### src/rtl/link_pkg.sv
`default_nettype none
// ============================================================================
// Module   : link_pkg
// Purpose  : Shared state encoding and link-word field layout for the
//            master/slave inter-board game link.
// Revision : 1.0
// ============================================================================
package link_pkg;

  typedef enum logic [0:0] {
    IDLE = 1'b0,
    PLAY = 1'b1
  } link_state_e;

  localparam int LINK_WORD_W    = 4;
  localparam int LINK_PLAY_BIT  = 3;
  localparam int LINK_LEVEL_MSB = 2;
  localparam int LINK_LEVEL_LSB = 0;
  localparam int LINK_LEVEL_W   = LINK_LEVEL_MSB - LINK_LEVEL_LSB + 1;

  localparam logic [LINK_LEVEL_W-1:0] LINK_LEVEL_MAX = 3'd7;

  function automatic logic [LINK_WORD_W-1:0] link_pack(
    input logic                    play,
    input logic [LINK_LEVEL_W-1:0] level
  );
    logic [LINK_WORD_W-1:0] w_word;
    w_word                                = '0;
    w_word[LINK_PLAY_BIT]                 = play;
    w_word[LINK_LEVEL_MSB:LINK_LEVEL_LSB] = level;
    return w_word;
  endfunction

endpackage
`default_nettype wire

### src/rtl/link_master_tx_if.sv
`default_nettype none
// ============================================================================
// Module   : link_master_tx_if
// Purpose  : Button inputs and link/status outputs of the master transmitter.
// Revision : 1.0
// ============================================================================
interface link_master_tx_if;

  logic                             btn_start;
  logic                             btn_stop;
  logic                             btn_hit;
  logic [link_pkg::LINK_WORD_W-1:0] data_out;
  logic                             play_led;
  logic [link_pkg::LINK_LEVEL_W-1:0] level;

  modport master (
    input  btn_start,
    input  btn_stop,
    input  btn_hit,
    output data_out,
    output play_led,
    output level
  );

  modport slave (
    output btn_start,
    output btn_stop,
    output btn_hit,
    input  data_out,
    input  play_led,
    input  level
  );

endinterface
`default_nettype wire

### src/rtl/btn_debounce.sv
`default_nettype none
// ============================================================================
// Module   : btn_debounce
// Purpose  : 2-flop synchronizer, consecutive-cycle debounce and a one-cycle
//            pulse on each accepted press.
// Revision : 1.0
// ============================================================================
module btn_debounce #(
  parameter int DEBOUNCE_CYCLES = 1_000_000
) (
  input  wire  clk,
  input  wire  rst,
  input  wire  btn,
  output logic pulse
);

  localparam int CNT_W = (DEBOUNCE_CYCLES > 1) ? $clog2(DEBOUNCE_CYCLES) : 1;
  localparam logic [CNT_W-1:0] CNT_LAST = CNT_W'(DEBOUNCE_CYCLES - 1);

  logic             r_sync1;
  logic             r_sync2;
  logic             r_stable;
  logic             r_stable_d;
  logic             r_pulse;
  logic [CNT_W-1:0] r_cnt;

  always_ff @(posedge clk or posedge rst) begin
    if (rst) begin
      r_sync1    <= 1'b0;
      r_sync2    <= 1'b0;
      r_stable   <= 1'b0;
      r_stable_d <= 1'b0;
      r_pulse    <= 1'b0;
      r_cnt      <= '0;
    end else begin
      r_sync1    <= btn;
      r_sync2    <= r_sync1;
      r_stable_d <= r_stable;
      r_pulse    <= r_stable & ~r_stable_d;
      // Any cycle where the input agrees with the accepted level restarts the count.
      if (r_sync2 != r_stable) begin
        if (r_cnt == CNT_LAST) begin
          r_stable <= r_sync2;
          r_cnt    <= '0;
        end else begin
          r_cnt <= r_cnt + 1'b1;
        end
      end else begin
        r_cnt <= '0;
      end
    end
  end

  assign pulse = r_pulse;

endmodule
`default_nettype wire

### src/rtl/link_master_tx.sv
`default_nettype none
// ============================================================================
// Module   : link_master_tx
// Purpose  : Master-side game FSM with hold-protected link word output.
//            Define LINK_TX_TIMEOUT_EN to compile in the PLAY inactivity timeout.
// Revision : 1.0
// ============================================================================
module link_master_tx
  import link_pkg::*;
#(
  parameter int CLK_HZ          = 100_000_000,
  parameter int DEBOUNCE_CYCLES = 1_000_000,
  parameter int HOLD_CYCLES     = 4,
  parameter int TIMEOUT_SEC     = 60
) (
  input wire               clk,
  input wire               rst,
  link_master_tx_if.master bus
);

  localparam logic [7:0] HOLD_LOAD = 8'(HOLD_CYCLES - 1);

  if (HOLD_CYCLES < 2 || HOLD_CYCLES > 255 || DEBOUNCE_CYCLES < 1 ||
      CLK_HZ < 1 || TIMEOUT_SEC < 1) begin : g_bad_params
    $error("link_master_tx: parameter out of range");
  end

  logic w_start_pulse;
  logic w_stop_pulse;
  logic w_hit_pulse;

  btn_debounce #(.DEBOUNCE_CYCLES(DEBOUNCE_CYCLES)) u_db_start (
    .clk   (clk),
    .rst   (rst),
    .btn   (bus.btn_start),
    .pulse (w_start_pulse)
  );

  btn_debounce #(.DEBOUNCE_CYCLES(DEBOUNCE_CYCLES)) u_db_stop (
    .clk   (clk),
    .rst   (rst),
    .btn   (bus.btn_stop),
    .pulse (w_stop_pulse)
  );

  btn_debounce #(.DEBOUNCE_CYCLES(DEBOUNCE_CYCLES)) u_db_hit (
    .clk   (clk),
    .rst   (rst),
    .btn   (bus.btn_hit),
    .pulse (w_hit_pulse)
  );

  link_state_e             r_state;
  link_state_e             w_state_nxt;
  logic [LINK_LEVEL_W-1:0] r_level;
  logic [LINK_LEVEL_W-1:0] w_level_nxt;
  logic                    w_hit_acc;
  logic                    w_timeout;

  always_ff @(posedge clk or posedge rst) begin
    if (rst) begin
      r_state <= IDLE;
      r_level <= '0;
    end else begin
      r_state <= w_state_nxt;
      r_level <= w_level_nxt;
    end
  end

  always_comb begin
    w_state_nxt = r_state;
    w_level_nxt = r_level;
    w_hit_acc   = 1'b0;
    case (r_state)
      IDLE: begin
        w_level_nxt = '0;
        if (w_start_pulse) w_state_nxt = PLAY;
      end
      PLAY: begin
        // Stop (or timeout) takes priority over a coincident hit.
        if (w_stop_pulse || w_timeout) begin
          w_state_nxt = IDLE;
          w_level_nxt = '0;
        end else if (w_hit_pulse) begin
          w_hit_acc = 1'b1;
          if (r_level != LINK_LEVEL_MAX) w_level_nxt = r_level + 3'd1;
        end
      end
      default: begin
        w_state_nxt = IDLE;
        w_level_nxt = '0;
      end
    endcase
  end

`ifdef LINK_TX_TIMEOUT_EN
  localparam int TICK_W = (CLK_HZ > 1) ? $clog2(CLK_HZ) : 1;
  localparam int SEC_W  = $clog2(TIMEOUT_SEC + 1);
  localparam logic [TICK_W-1:0] TICK_LAST = TICK_W'(CLK_HZ - 1);
  localparam logic [SEC_W-1:0]  SEC_LIMIT = SEC_W'(TIMEOUT_SEC);

  logic [TICK_W-1:0] r_tick;
  logic [SEC_W-1:0]  r_sec;

  // Held at zero outside PLAY, so entry into PLAY always starts from a clean count.
  always_ff @(posedge clk or posedge rst) begin
    if (rst) begin
      r_tick <= '0;
      r_sec  <= '0;
    end else if (r_state != PLAY || w_hit_acc) begin
      r_tick <= '0;
      r_sec  <= '0;
    end else if (r_sec != SEC_LIMIT) begin
      if (r_tick == TICK_LAST) begin
        r_tick <= '0;
        r_sec  <= r_sec + 1'b1;
      end else begin
        r_tick <= r_tick + 1'b1;
      end
    end
  end

  assign w_timeout = (r_state == PLAY) && (r_sec == SEC_LIMIT);
`else
  assign w_timeout = 1'b0;
`endif

  logic [LINK_WORD_W-1:0] w_next_word;
  logic [LINK_WORD_W-1:0] r_data_out;
  logic [7:0]             r_hold_cnt;

  assign w_next_word = link_pack(r_state == PLAY, r_level);

  // The slave samples without a handshake, so each word is held for HOLD_CYCLES;
  // values produced during the hold are dropped in favour of the latest one.
  always_ff @(posedge clk or posedge rst) begin
    if (rst) begin
      r_data_out <= '0;
      r_hold_cnt <= '0;
    end else if (r_hold_cnt != 8'd0) begin
      r_hold_cnt <= r_hold_cnt - 8'd1;
    end else if (w_next_word != r_data_out) begin
      r_data_out <= w_next_word;
      r_hold_cnt <= HOLD_LOAD;
    end
  end

  assign bus.data_out = r_data_out;
  assign bus.play_led = (r_state == PLAY);
  assign bus.level    = r_level;

endmodule
`default_nettype wire

### src/flat_wrapper.sv
// flat-port wrapper written by rule: the top's interface ports become plain ports
module link_master_tx_flat import link_pkg::*;
#(
  parameter int CLK_HZ          = 100_000_000,
  parameter int DEBOUNCE_CYCLES = 1_000_000,
  parameter int HOLD_CYCLES     = 4,
  parameter int TIMEOUT_SEC     = 60
)
  (clk, rst, bus_btn_start, bus_btn_stop, bus_btn_hit, bus_data_out, bus_play_led, bus_level);
  link_master_tx_if bus_i ();
  input wire clk;
  input wire rst;
  input wire logic [$bits(bus_i.btn_start)-1:0] bus_btn_start;
  input wire logic [$bits(bus_i.btn_stop)-1:0] bus_btn_stop;
  input wire logic [$bits(bus_i.btn_hit)-1:0] bus_btn_hit;
  output wire logic [$bits(bus_i.data_out)-1:0] bus_data_out;
  output wire logic [$bits(bus_i.play_led)-1:0] bus_play_led;
  output wire logic [$bits(bus_i.level)-1:0] bus_level;
  assign bus_i.btn_start = bus_btn_start;
  assign bus_i.btn_stop = bus_btn_stop;
  assign bus_i.btn_hit = bus_btn_hit;
  assign bus_data_out = bus_i.data_out;
  assign bus_play_led = bus_i.play_led;
  assign bus_level = bus_i.level;
  link_master_tx #(.CLK_HZ(CLK_HZ), .DEBOUNCE_CYCLES(DEBOUNCE_CYCLES), .HOLD_CYCLES(HOLD_CYCLES), .TIMEOUT_SEC(TIMEOUT_SEC)) u_core (.clk(clk), .rst(rst), .bus(bus_i));
endmodule
### config.mk
export PLATFORM = asap7
export DESIGN_NAME = link_master_tx_flat
export DESIGN_NICKNAME = d
export VERILOG_FILES = /design/src/rtl/link_pkg.sv /design/src/rtl/link_master_tx_if.sv /design/src/rtl/btn_debounce.sv /design/src/rtl/link_master_tx.sv /design/src/flat_wrapper.sv
export SDC_FILE = /design/constraint.sdc
export NUM_CORES = 1
export LEC_CHECK = 0
export BUFFER_PORTS_ARGS = -buffer_cell BUFx2_ASAP7_75t_R
export CORE_AREA = 1 1 11.3 15.6
export CORNER = WC
export CTS_CLUSTER_SIZE = 16
export DETAILED_ROUTE_END_ITERATION = 10
export DIE_AREA = 0 0 12.3 16.6
export PLACE_DENSITY = 0.59
export SKIP_LAST_GASP = 1
export SYNTH_ARGS = -nofsm -noshare
export SYNTH_HDL_FRONTEND = slang
export SYNTH_SLANG_ARGS = --single-unit
### constraint.sdc
# times in ps, capacitances in fF
create_clock -name clk -period 570 [get_ports clk]
set_clock_uncertainty 15 [all_clocks]
set_input_delay 114 -clock clk [delete_from_list [all_inputs] [get_ports clk]]
set_output_delay 114 -clock clk [all_outputs]
set_load 1 [all_outputs]
==> flow_metrics.py <==
metrics = {
    "route": {
        "drt_iter0_drc": 76,
        "num_vias": 4006,
        "drc": 0,
        "postRouteAntennaNets": 0,
        "drt-pass1-iter-count": 3,
        "routed_wl_mm": 1.03,
        "via_per_inst": 6.45,
        "wire_per_inst_microns": 1.66,
    },
    "synth": {
        "synth-seq-cells": 91,
        "syn_avg_cell_area_sq_um": 0.158,
        "yosysTopAreaCellShare_pct": 52.9,
        "synth.yosys.seq_area_share_pct": 52.9,
        "yosys.area.top_type": "DFFASRHQNx1",
        "synthTopCellsByArea": "DFFASRHQNx1, AND3x1, OAI21x1, OR3x1, NAND2x1",
        "syn_inst": 412,
        "ys.flop_type": "DFFASRHQNx1",
        "ys_types": 27,
        "ys_async_sr_fraction_pct": 100,
        "synth_area_sq_um": 65.3,
        "synth_warnings": 1,
    },
    "floorplan": {
        "start_util_pct": 44.4,
        "die_area_sq_um": 204,
        "core_sq_um": 147,
        "die_width_microns": 12.3,
        "dieHeight_microns": 16.6,
        "core.rowCount": 53,
        "ios": 13,
    },
    "layout": {
        "n_antenna_cell": 0,
        "postLayoutCoreUtil_pct": 50.3,
        "drive_gt1_share_pct": 21.6,
        "areaGrowthSynthToFinish_pct": 13.2,
        "stdcell_area_sq_um": 73.9,
        "finalNetCount": 515,
    },
    "power": {
        "power_mw": 0.195,
        "vdd_drop_max_uv": 1340,
        "p_clk_share_pct": 48.4,
        "power.leakage_nw": 695,
        "p_sw_mw": 0.0611,
        "power_frac_comb_pct": 6.7,
        "seq_power_share_pct": 44.9,
        "p_int_mw": 0.133,
        "p_per_area_nw_per_um2": 2630,
        "switching_share_pct": 31.4,
    },
    "run": {
        "maxCapViolations": 0,
    },
    "setup_path": {
        "end_kind": "flip-flop",
        "worstSetupStartpointType": "flip-flop",
        "worstPathRequired_ps": 644,
        "critPathKind": "reg2reg",
        "arrival_ps": 561,
        "critPathMaxFanout": 9,
    },
    "status": {
        "status": "completed",
    },
    "clock_network": {
        "numClockSinks": 91,
        "numCtsBuffers": 9,
        "cts_tree": "done",
        "post_cts_resized": 0,
        "ctsRootBufferMaster": "BUFx4",
        "ctsHtreeMaxLevel": 3,
        "clock_path_buffers": 2,
        "clk_pin_slew_ps": 40,
        "clk_latency_ps": 96,
    },
    "global_routing": {
        "top_usage_layer": "M2",
        "grt_pass1_wl_mm": 1.76,
        "grt_use_total_pct": 6.43,
        "use_m4_pct": 1.58,
        "grt_overflow": 0,
        "grt_pass1_vias": 3905,
        "use_m2_pct": 14.0,
        "grt_max_degree": 61,
        "grt_use_m3_pct": 13.8,
    },
    "timing": {
        "worst_pin_slew_ps": 211,
        "finalCritPeriodShare_pct": 85.5,
        "fin_crit_ps": 487,
        "slew_violations": 0,
        "max_freq_ghz": 2.05,
        "fin_tns_setup_ps": 0,
        "hold_viol_final": 0,
        "rsz0062_at_grt": "false",
        "setup_violations": 0,
        "slew_headroom_pct": 34.0,
    },
    "placed_design": {
        "globalplace.congestion": 0.517,
        "port_buffers": 12,
        "dpl.hpwl_microns": 732,
        "postPlaceCellArea_sq_um": 71.7,
    },
    "min_path": {
        "hold_class": "in2reg",
    },
}
-- per-stage QoR --
step / cells / worst slack (ps) / hold WS (ps)
after floorplan: 502 / 17.0 / 52.2
after global placement: 602 / 95.2 / 52.8
after detailed placement: 602 / 87.1 / 53.6
after CTS: 621 / 80.7 / 21.0
after global routing: 621 / 70.2 / 17.1
final: 621 / 82.9 / 24.3
-- state kept, by name (all words and copies together), names as in the netlist, 3 cells and up --
signal and cells:
u_core.r_hold_cnt 8, u_core.u_db_hit.r_cnt 20, u_core.u_db_stop.r_cnt 20, u_core.bus.data_out 4, u_core.bus.level 3, u_core.u_db_start.r_cnt 20
-- path summary, 6_finish.rpt --
kind	start	endpoint	slack (ps)	cells past startpoint
worst min-delay path	bus_btn_start	u_core.u_db_start.r_sync1$_DFF_PP0_	24	2
worst min register to register	u_core.u_db_hit.r_sync1$_DFF_PP0_	u_core.u_db_hit.r_sync2$_DFF_PP0_	52	1
min in group asynchronous	rst	u_core.u_db_start.r_cnt[13]$_DFF_PP0_	46	2
worst max-delay path	u_core.u_db_stop.r_cnt[0]$_DFF_PP0_	u_core.u_db_stop.r_cnt[18]$_DFF_PP0_	83	4
worst max register to register	u_core.u_db_stop.r_cnt[0]$_DFF_PP0_	u_core.u_db_stop.r_cnt[18]$_DFF_PP0_	83	4
max in group asynchronous	rst	u_core.r_hold_cnt[7]$_DFFE_PP0P_	326	3
-- final cells by class --
class / instances / area, sq um
inverter: 38 / 1.71
sequential: 91 / 34.5
tie: 91 / 3.98
timing repair buffer: 20 / 1.52
tap: 106 / 3.09
multi-input combinational: 259 / 27.2
fill: 772 / 72.9
clock buffer: 13 / 1.60
clock inverter: 3 / 0.321
-- cell usage in the layout (no fill, tap or decap), types with 4 or more instances in the layout --
cell         count
DFFASRHQNx1     91
TIEHIx1         91
INVx1           37
AND3x1          33
OR3x1           29
NAND2x1         27
OAI21x1         24
AND2x2          20
OR4x1           19
BUFx2           19
OR5x1           15
XOR2x2          14
OR2x2           12
AND4x1          12
OA21x2          11
OA211x2          9
BUFx4            9
AO21x1           7
AOI21x1          7
NOR2x1           5
XNOR2x2          4
NOR3x1           4
-- cell usage after synthesis (all sizes together), types with 12 or more instances --
library cell  instances
DFFASRHQN            91
INV                  38
AND3                 33
OR3                  29
NAND2                27
OAI21                24
BUF                  23
AND2                 20
OR4                  19
OR5                  15
XOR2                 14
AND4                 12
OR2                  12
-- worst max-delay path, stage by stage (launching register included) --
cell         delay (ps)
DFFASRHQNx1         123
OR5x1               107
OR5x1               114
OA31x2               58
OA211x2              63
-- power groups by stage --
| stage | logic, mW | registers [mW] | clock network (mW) |
|---|---|---|---|
| floorplan | 0.0110 | 0.0900 | 0 |
| global placement | 0.0126 | 0.0900 | 0 |
| detailed placement | 0.0126 | 0.0902 | 0 |
| CTS | 0.0129 | 0.0873 | 0.0962 |
| global route | 0.0140 | 0.0874 | 0.100 |
| finish | 0.0130 | 0.0873 | 0.0942 |
-- timing repair --
action                                  4_1_cts  5_1_grt
endpoints found under the hold margin         3        0
hold buffers                                  3        0
endpoints found under the setup margin        0        0
setup buffers                                 0        0
-- kinds of logic after synthesis --
family / Yosys count / share of synthesized area (%)
compound gates: 62 / 11.2
xor+xnor: 18 / 4.42
buf+inv: 61 / 5.45
other cells: 1 / 0.0670
simple gates: 179 / 26.0
flops: 91 / 52.9
-- metal layers --
metal | routed length [microns] | up-vias
M7 | 0 | -
M1 | - | 1537
M6 | 0 | 0
M2 | 398 | 2324
M4 | 49 | 21
M5 | 20 | 0
M3 | 560 | 124
No activity file was read; power rests on OpenSTA's default activity.
